### src/rtl/sat_count8.sv
// 8-bit counter that sticks at 255; a synchronous clear beats an increment.
module sat_count8 (
  input  logic       ph2,
  input  logic       resetb,
  input  logic       clear,
  input  logic       inc,
  output logic [7:0] count
);

  always_ff @(posedge ph2 or negedge resetb) begin
    if (!resetb) begin
      count <= 8'd0;
    end else if (clear) begin
      count <= 8'd0;
    end else if (inc && (count != 8'hFF)) begin
      count <= count + 8'd1;
    end
  end

endmodule

### config.mk
export PLATFORM = asap7
export DESIGN_NAME = sat_count8
export DESIGN_NICKNAME = d
export VERILOG_FILES = /design/src/rtl/sat_count8.sv
export SDC_FILE = /design/constraint.sdc
export NUM_CORES = 1
export LEC_CHECK = 0
export ABC_AREA = 1
export BUFFER_PORTS_ARGS = -buffer_cell BUFx2_ASAP7_75t_R
export CAP_MARGIN = 10
export CORE_AREA = 1 1 5.1 5.3
export CORNER = BC
export CTS_CLUSTER_DIAMETER = 20
export DETAILED_ROUTE_END_ITERATION = 10
export DIE_AREA = 0 0 6.1 6.3
export PLACE_DENSITY = 0.86
export SLEW_MARGIN = 0
export SYNTH_ARGS = -nofsm -noshare
export SYNTH_HDL_FRONTEND = slang
export SYNTH_SLANG_ARGS = --single-unit
### constraint.sdc
# times in ps, capacitances in fF
create_clock -name ph2 -period 405 [get_ports ph2]
set_clock_uncertainty 5 [all_clocks]
set_input_delay 60.75 -clock ph2 [delete_from_list [all_inputs] [get_ports ph2]]
set_output_delay 60.75 -clock ph2 [all_outputs]
set_load 0.5 [all_outputs]
### Word level (Yosys, flattened, before mapping)

Index checks and enable logic that the tools add are counted.

* shifts and indexed selects: 0
* reduce and logical (&&, ||, !) cells: 2
* multiply operators: 0
* equal/unequal tests: 1
* bitwise operators: 0
* divide/modulo/power cells: 0
* $add $sub $neg: 1
* mux-type cells: 2
* magnitude comparators: 0

Operators by type and width (number)
* $mux W8: 2
* $add A8 B1 Y8 const B: 1
* $ne A8 B8 Y1 const B: 1
* $reduce_bool A2 Y1: 1
* $logic_and A1 B1 Y1: 1

* memory bits (writable): 0
* bits in registers: 8
* bits in latches: 0
* memory bits (read-only): 0
* memories: 0
* input port bits: 4

### Logic depth before layout (Yosys ltp)

Gate-level depths: netlist of the first run.

* depth in word-level cells: 4
* gate-level depth with buffers: 6
* depth with buffers taken out: 6

### Least setup slack after synthesis of the first run

OpenSTA, ideal clock, no wires.

* path type: register to register
* start point: register count[4]
* end point: register count[2]
* cell stages (with the launch flop): 7
* arrival time: 145.3 ps
* buffers on the path: 0
* required time: 384.9 ps
* setup slack: 239.6 ps
* cells stage by stage: DFFASRHQNx1 NOR2x2 NAND2x1 OAI21x1 NAND2x2 NAND2x1 NAND2x1

* cells in the longest elaborated chain, start to end: 3

RTL lines
* start, declared: line 7 `output logic [7:0] count`
* start signal, assigned: line 16 `count <= count + 8'd1;`
* $ne A8 B8 Y1: line 15 `end else if (inc && (count != 8'hFF)) begin`
* $logic_and A1 B1 Y1: line 15
* $reduce_bool A2 Y1 (no source line)

Every way passes these cells.
A chain may end at the register's enable or synchronous reset.

### Worst setup path after layout of the first run

* start point: register count[4]
* end point: output port count[4]

No word-level cell between the ends.

==> impl_metrics.ini, run 1 <==
[global_route]
track_usage_pct = 5.30
grt_max_degree = 10
grt_overflow_total = 0
grt_pass1_wl_um = 245
first_global_vias = 575

[critical_path]
crit_path_start_kind = flop
reg2reg_depth = 6
reg2reg_to = count[4]
critPathMaxFanout = 4
cp-end-kind = output port
worst_ep_arrival_time_ps = 126
cp_data_required_time_ps = 339
r2r-start = count[0]
r2r_slack_ps = 228
critical_path_class = flop to output port

[placement]
placedCellCount = 112
io_buffers = 11
gp_congestion = 0.462
dp_hpwl_um = 123

[power]
p_total_w = 0.0000536
p_per_area_nw_per_um2 = 5070
power_frac_seq_pct = 40.0
p_int_w = 0.0000340
power.static_leakage_nw = 4.61
swShare_pct = 36.6
switchingPower_w = 0.0000196
combPwrFrac_pct = 23.0
p_clk_share_pct = 37.0
ir_worst_vdd_v = 0.00117

[drt]
drt_pass1_iterations = 1
vias = 588
wl_m3_um = 72
drt-m2-wl_um = 58
vias_per_cell = 5.11
drc = 0
top_layer = M5
drtAntennaViolNets = 0
wirelength_um = 146
wire_per_inst_um = 1.27
drt_iter0_drc = 0
m4_length_um = 8

[final_layout]
nets = 91
reg_top3 = count x8
largest_register_ffs = 8
area_growth_pct = 26.4
fillCellCount = 95
top_register = count
drive_gt1_share_pct = 28.2
layoutNonFillerInstCount = 115
antenna_cells = 0

[clock_network]
cts_tree = built
post-cts-setup-buffers = 0
clk_latency_ps = 28
clk_pin_slew_ps = 11
cts_buffers = 3
postCtsHoldBufs = 0
h-tree-depth = 1
cts_sinks = 8
cts_buffer_depth = 2
post_cts_resized = 0
cts_root_buf = BUFx2

[synth]
synthCells = 64
yosysTopAreaCellShare_pct = 36.3
synth.avg_cell_area_um2 = 0.131
ys_types = 18
syn_area_um2 = 8.35
synth-seq-cells = 8
synth_top_area_cell = DFFASRHQNx1
yosysWarnings = 1
synth_area_leaders = DFFASRHQNx1 (36%), NAND2x1 (12%), OAI21x1 (8.4%), NOR2x1 (7.3%), INVx1 (5.8%)
synth-seq-area-share_pct = 36.3

[sta]
finalSetupViolations = 0
maxSlewViolCount = 0
fmax_mhz = 5230
relSlewSlack_pct = 80.1
tightest_slew_ps = 63.8
tns_ps = 0
fin_crit_ps = 191
grt_setup_unrepaired = no
holdWs_ps = 25.4
fin_crit_sh_pct = 47.2
hold_violations = 0

[hold_path]
hold_path_class = primary input to asynchronous set/reset pin

[floorplanning]
dieArea_um2 = 38.4
initial_utilization_pct = 50.9
core_area_um2 = 16.4
ios = 12
die_w_um = 6.10
dieHeight_um = 6.30
row_count = 15

[job]
maxCapViolCount = 0

[outcome]
status = complete, no violations
[metal layers]
metal / GRT usage (%) / vias to the layer above
M1: - / 232
M2: 11.1 / 328
M3: 9.76 / 22
M4: 1.49 / 6
M5: 3.81 / 0
M6: 0 / 0
M7: 0 / -
[area by class of cell]
cell class / count / area, µm² / share of cell area (%)
multi-input cells: 43 / 4.74 / 44.9
flip-flops and latches: 8 / 3.03 / 28.7
well taps: 30 / 0.875 / 8.29
repair buffers: 11 / 0.802 / 7.60
inverters: 12 / 0.539 / 5.11
tie cells: 8 / 0.350 / 3.31
clock buffers: 3 / 0.219 / 2.07
[logic make-up (layout without fill, tap and decap cells)]
group / count (synthesis) / count (layout) / share of synthesized area [%]
simple gates: 30 / 30 / 36.8
compound gates: 12 / 12 / 17.8
buf+inv: 12 / 26 / 6.46
flops: 8 / 8 / 36.3
other cells: 1 / 8 / 0.524
xor+xnor: 1 / 1 / 2.09
[power by group through the flow]
stage | combinational, W | clock (W) | sequential, W
detailed placement | 0.0000123 | 0 | 0.0000218
finish | 0.0000123 | 0.0000198 | 0.0000214
floorplan | 0.00000857 | 0 | 0.0000217
global placement | 0.0000122 | 0 | 0.0000218
CTS | 0.0000123 | 0.0000203 | 0.0000215
global route | 0.0000129 | 0.0000210 | 0.0000215
[synthesized netlist by cell type]
cell type and n:
AND3x1 2, XOR2x1 1, NOR2x2 3, OR3x1 1
INVx2 1, NOR2x1 7, DFFASRHQNx1 8, INVx1 11
AOI21x1 3, AND4x1 1, OA21x2 2, AND2x2 1
AO31x2 1, OAI21x1 6, NAND3x1 2, NAND2x1 11
TIEHIx1 1, NAND2x2 2
[critical path: stages (launching register included)]
cell         delay, ps
DFFASRHQNx1         57
INVx1               23
BUFx2               18
[worst max path at each step]
| stage | from | endpoint | slack (ps) |
|---|---|---|---|
| final | count[4] | count[4] | 214 |
| after global routing | count[4] | count[4] | 210 |
| after CTS | count[4] | count[4] | 213 |
| after detailed placement | count[0] | count[4] | 231 |
| after global placement | count[4] | count[4] | 235 |
| after floorplan | count[4] | count[2] | 240 |
[layout by cell type, fill, tap and decap left out, drive strengths merged]
cell type | synthesis | final
AND2 | 1 | 1
AND3 | 2 | 2
AND4 | 1 | 1
AO31 | 1 | 1
AOI21 | 3 | 3
BUF | 0 | 14
DFFASRHQN | 8 | 8
INV | 12 | 12
NAND2 | 13 | 13
NAND3 | 2 | 2
NOR2 | 10 | 10
OA21 | 2 | 2
OAI21 | 6 | 6
OR3 | 1 | 1
TIEHI | 1 | 8
XOR2 | 1 | 1
[per-stage QoR]
| step | util (%) | setup WS [ps] | instance area, µm² |
|---|---|---|---|
| after floorplan | - | 240 | 8.66 |
| after detailed placement | 63.0 | 231 | 10.3 |
| after CTS | 64.4 | 213 | 10.6 |
| after global routing | 64.4 | 210 | 10.6 |
| final | 64.4 | 214 | 10.6 |
| after global placement | 63.0 | 235 | 10.3 |
Note: power is estimated with default switching activity, not from simulation.
==> inputs of run 2 (changes only) <==
--- a/config.mk
+++ b/config.mk
@@ -5,7 +5,7 @@
 export SDC_FILE = /design/constraint.sdc
 export NUM_CORES = 1
 export LEC_CHECK = 0
-export ABC_AREA = 1
+export ABC_AREA = 0
 export BUFFER_PORTS_ARGS = -buffer_cell BUFx2_ASAP7_75t_R
 export CAP_MARGIN = 10
 export CORE_AREA = 1 1 5.1 5.3
@@ -13,7 +13,7 @@
 export CTS_CLUSTER_DIAMETER = 20
 export DETAILED_ROUTE_END_ITERATION = 10
 export DIE_AREA = 0 0 6.1 6.3
-export PLACE_DENSITY = 0.86
+export PLACE_DENSITY = 0.75
 export SLEW_MARGIN = 0
 export SYNTH_ARGS = -nofsm -noshare
 export SYNTH_HDL_FRONTEND = slang
==> constraint.sdc (replaced) <==
# times in ps, capacitances in fF
create_clock -name ph2 -period 180 [get_ports ph2]
set_clock_uncertainty 5 [all_clocks]
set_input_delay 27 -clock ph2 [delete_from_list [all_inputs] [get_ports ph2]]
set_output_delay 27 -clock ph2 [all_outputs]
set_load 0.5 [all_outputs]
==> run 2 against run 1 <==
Synthesized area fell by 20%. Total power rose by 89%. Global-route usage fell by 0.83 points. Clock power rose by 130%. Wire length fell by 12%. Synthesized cell count fell by 27%. Core utilization fell by 8.2 points. Design area fell by 13%. Die area did not move. Non-clock buffer count rose by 5. Critical path depth rose by 2. Critical endpoint is now count[3]. Highest routed layer unchanged.
==> impl_metrics.ini, run 2 <==
[sta]
finalSetupViolations = 0
tightest_slew_ps = 53.6
hold_violations = 0
fin_ws_ps = 16.0
fin_crit_sh_pct = 91.1
grt_setup_unrepaired = no
fin_crit_ps = 164
fmax_mhz = 6100
relSlewSlack_pct = 83.3
maxSlewViolCount = 0
tns_ps = 0

[final_layout]
largest_register_ffs = 8
final_common_cell = BUFx2
area_growth_pct = 38.0
nets = 78
drive_gt1_share_pct = 38.9
reg_top3 = count x8
antenna_cells = 0
mostFrequentLayoutCells = BUFx2 (15), INVx1 (11), DFFASRHQNx1 (8), TIEHIx1 (8), BUFx3 (4)
stdcell_area_um2 = 9.21
top_register = count

[critical_path]
crit_path_start_kind = flop
critPathMaxFanout = 6
worst_ep_arrival_time_ps = 174
cp_data_required_time_ps = 190
critical_path_class = flop to flop
cp-end-kind = flop

[clock_network]
post-cts-setup-buffers = 0
h-tree-depth = 1
postCtsHoldBufs = 1
clk_latency_ps = 28
cts_buffer_depth = 2
cts_sinks = 8
post_cts_resized = 0
cts_root_buf = BUFx2
clk_pin_slew_ps = 11
cts_tree = built
cts_buffers = 3

[synth]
synth_top_area_cell = DFFASRHQNx1
synth.avg_cell_area_um2 = 0.142
yosys-top-cells-count = INVx1 (11), DFFASRHQNx1 (8), AOI211x1 (3), OA211x2 (3), OR3x1 (3)
yosysTopAreaCellShare_pct = 45.4
async_reset_ff_share_pct = 100
synthCells = 47
synth_area_leaders = DFFASRHQNx1 (45%), AOI211x1 (7.9%), INVx1 (7.2%), OA211x2 (5.2%), NOR3x2 (4.4%)
syn_area_um2 = 6.68
ys_types = 22
yosysMostFrequentCell = INVx1
yosysWarnings = 1
ys.flop_type = DFFASRHQNx1
synth-seq-cells = 8
synth-seq-area-share_pct = 45.4

[drt]
top_layer = M5
vias_per_cell = 5.27
wirelength_um = 129
m4_length_um = 13
drc = 0
drt-m2-wl_um = 47
drtAntennaViolNets = 0
wire_per_inst_um = 1.26
drt_pass1_iterations = 1
wl_m3_um = 61
drt_iter0_drc = 0
vias = 538

[power]
p_per_area_nw_per_um2 = 11000
ir_worst_vdd_v = 0.00259
power.static_leakage_nw = 4.18
p_total_w = 0.000101

[hold_path]
hold_path_class = primary input to asynchronous set/reset pin

[job]
maxCapViolCount = 0

[global_route]
track_usage_pct = 4.47
first_global_vias = 490
grt_pass1_wl_um = 210
grt_max_degree = 9
grt_overflow_total = 0

[outcome]
status = complete, no violations

[floorplanning]
initial_utilization_pct = 40.7
die_w_um = 6.10
dieHeight_um = 6.30
dieArea_um2 = 38.4
row_count = 15
ios = 12
core_area_um2 = 16.4

[placement]
dpl_worst_slack_ps = 18.2
placed_cell_area_um2 = 8.92
dp_hpwl_um = 106
gp_congestion = 0.470
io_buffers = 11
-- run 2: changes by cell type in the layout (fill, tap and decap cells not counted), moves of 3 or more --
cell,previous run,this run
AOI211x1,0,3
BUFx3,0,4
NAND2x1,11,1
NOR2x1,7,2
NOR2x2,3,0
OA211x2,0,3
OAI21x1,6,1
-- run 2: kinds of logic after synthesis --
group           synth area share (%)
simple gates                    21.2
buf+inv                         9.39
compound gates                  20.7
flops                           45.4
xor+xnor                        2.62
other cells                    0.655
-- run 2: worst paths after layout --
check,slack (ps),startpoint,depth (start not counted),to
min,2,resetb,2,count[1]
min in group ph2,5,clear,2,count[7]
max in group asynchronous,156,resetb,2,count[2]
max reg2reg,16,count[0],4,count[3]
max,16,count[0],4,count[3]
min reg2reg,39,count[7],1,count[7]
-- run 2: report_power, final --
group | switching (W) | internal [W] | total, W
Sequential | 0.00000328 | 0.0000404 | 0.0000437
Clock | 0.0000223 | 0.0000223 | 0.0000446
Combinational | 0.00000774 | 0.00000540 | 0.0000131
-- run 2: final cells by class --
class	instances	area, µm²
well taps	30	0.875
flip-flops and latches	8	3.03
tie cells	8	0.350
inverters	12	0.539
fillers	100	7.19
clock buffers	3	0.219
multi-input cells	25	2.97
repair buffers	16	1.22
-- run 2: worst max-delay path: stages (launching register included) --
cell and delay [ps]:
DFFASRHQNx1 62, NOR3x2 22, NAND2x1 22, OR2x2 20, OA211x2 19
-- run 2: layer usage --
metal  up-vias  GRT usage, %
M6           0             0
M5           0          2.83
M4          10          2.41
M2         295          8.72
M3          37          8.22
M7           -             0
M1         196             -
-- run 2: stage by stage --
stage	hold WS [ps]	utilization, %	instances
finish	2.23	56.2	102
global route	2.04	56.2	102
CTS	2.94	56.2	102
detailed placement	27.0	54.4	98
global placement	27.2	54.4	98
floorplan	5.10	-	54
==> inputs of run 3 (changes only) <==
--- a/config.mk
+++ b/config.mk
@@ -8,12 +8,13 @@
 export ABC_AREA = 0
 export BUFFER_PORTS_ARGS = -buffer_cell BUFx2_ASAP7_75t_R
 export CAP_MARGIN = 10
-export CORE_AREA = 1 1 5.1 5.3
+export CORE_MARGIN = 1
+export CORE_UTILIZATION = 40
 export CORNER = BC
 export CTS_CLUSTER_DIAMETER = 20
 export DETAILED_ROUTE_END_ITERATION = 10
-export DIE_AREA = 0 0 6.1 6.3
-export PLACE_DENSITY = 0.75
+export HOLD_SLACK_MARGIN = 3.0
+export PLACE_DENSITY = 0.74
 export SLEW_MARGIN = 0
 export SYNTH_ARGS = -nofsm -noshare
 export SYNTH_HDL_FRONTEND = slang
==> constraint.sdc (replaced) <==
# times in ps, capacitances in fF
create_clock -name ph2 -period 152 [get_ports ph2]
set_clock_uncertainty 5 [all_clocks]
set_input_delay 22.8 -clock ph2 [delete_from_list [all_inputs] [get_ports ph2]]
set_output_delay 22.8 -clock ph2 [all_outputs]
set_load 0.5 [all_outputs]
==> run 3 against run 2 <==
The run now ends with setup timing unresolved. Clock-buffer cell count stayed put. Sequential power is 16% higher. Fmax rose by 7.1%. Sequential share of layout area is 2.9 points lower.
==> impl_metrics.ini, run 3 (synthesis results as in run 2) <==
[outcome]
status = complete, but fails checks
violations = setup timing

[critical_path]
critPathMaxFanout = 4
worst_ep_arrival_time_ps = 162
crit_slowest_cell = DFFASRHQNx1
cp-end-kind = flop
cp_num_buf_inv = 0
critical_path_class = flop to flop
cp_data_required_time_ps = 161
cp_top_family = simple AND/OR/NAND/NOR gates
path_cells = NOR3x2 -> AND4x2 -> XNOR2x1 -> AND2x2
crit_path_start_kind = flop
critPathMaxStageDelay_ps = 55

[sta]
relSlewSlack_pct = 87.5
tightest_slew_ps = 40.1
holdWs_ps = 9.74
fin_crit_ps = 153
fin_ws_ps = -1.10
fmax_mhz = 6530
maxSlewViolCount = 0
fin_crit_sh_pct = 101
finalSetupViolations = 1
grt_setup_unrepaired = yes
hold_violations = 0

[clock_network]
cts_buffers = 3
cts_sinks = 8
h-tree-depth = 1
cts_buffer_depth = 2
cts_tree = built
clk_pin_slew_ps = 11
clk_latency_ps = 27
cts_root_buf = BUFx2

[job]
maxCapViolCount = 0

[power]
power.static_leakage_nw = 5.38
p_per_area_nw_per_um2 = 12300
p_total_w = 0.000124
ir_worst_vdd_v = 0.00482

[global_route]
grt_max_degree = 9
track_usage_pct = 5.17
first_global_vias = 559
grt_overflow_total = 0
grt_pass1_wl_um = 231

[floorplanning]
dieHeight_um = 6.09
core_area_um2 = 15.3
dieArea_um2 = 37.0
row_count = 14
die_w_um = 6.09
ios = 12
initial_utilization_pct = 43.6

[final_layout]
mostFrequentLayoutCells = BUFx2 (16), BUFx3 (14), INVx1 (10)
reg_top3 = count x8
multiInputGateArea_um2 = 2.97
final_util_pct = 66.1
final_common_cell = BUFx2
regArea_um2 = 3.03
drive_gt1_share_pct = 48.2
largest_register_ffs = 8
area_growth_pct = 51.5
antenna_cells = 0
layoutNonFillerInstCount = 111
nets = 89
top_register = count
fillCellCount = 93

[placement]
io_buffers = 11
gp_congestion = 0.509
placedCellCount = 102
dpl_worst_slack_ps = -0.554
dp_hpwl_um = 108

[drt]
wire_per_inst_um = 1.17
vias = 540
drt_iter0_drc = 11
drtAntennaViolNets = 0
wirelength_um = 130
drc = 0
drt_pass1_iterations = 2
vias_per_cell = 4.86

[hold_path]
hold_path_class = primary input to asynchronous set/reset pin
## run 3: layout make-up
type                       instances  share of cell area (%)
timing repair buffer              27                    21.5
sequential                         8                    30.0
multi-input combinational         25                    29.4
tap                               28                    8.07
tie                                8                    3.46
inverter                          12                    5.48
clock buffer                       3                    2.16
## run 3: report_power, final
| group | total [W] | internal [W] | switching [W] |
|---|---|---|---|
| clock network | 0.0000517 | 0.0000264 | 0.0000253 |
| registers | 0.0000505 | 0.0000479 | 0.00000264 |
| logic | 0.0000222 | 0.0000105 | 0.0000116 |
| total | 0.000124 | 0.0000848 | 0.0000396 |
## run 3: through the flow
stage	area, µm²	setup TNS [ps]
floorplan	6.98	-7.47
global placement	9.39	-0.277
detailed placement	9.39	-0.554
CTS	10.0	-0.921
global route	10.1	-15.5
finish	10.1	-1.10
## run 3: tightest hold or removal path, delay by kind of cell
family	cells	cell delay, ps
buffers and inverters	3	42
## run 3: timing repair
item,4_1_cts,5_1_grt
resized for setup,0,2
pin swaps,1,0
hold endpoints to repair,10,0
endpoints found under the setup margin,3,5
setup buffers,2,1
hold buffers,3,0
gates cloned,0,0
## run 3: final timing paths
check | startpoint | to | slack (ps) | cells after the start
min | resetb | count[4] | 10 | 3
max in group asynchronous | resetb | count[2] | 120 | 3
max reg2reg | count[0] | count[5] | -1 | 4
min reg2reg | count[7] | count[7] | 45 | 2
max | count[0] | count[5] | -1 | 4
min in group ph2 | clear | count[4] | 13 | 3
## run 3: layer usage
| metal | wire, µm | global-route usage, % |
|---|---|---|
| M2 | 47 | 11.4 |
| M3 | 59 | 9.25 |
| M4 | 19 | 3.19 |
| M5 | 3 | 1.70 |
| M6 | 0 | 0 |
| M7 | 0 | 0 |
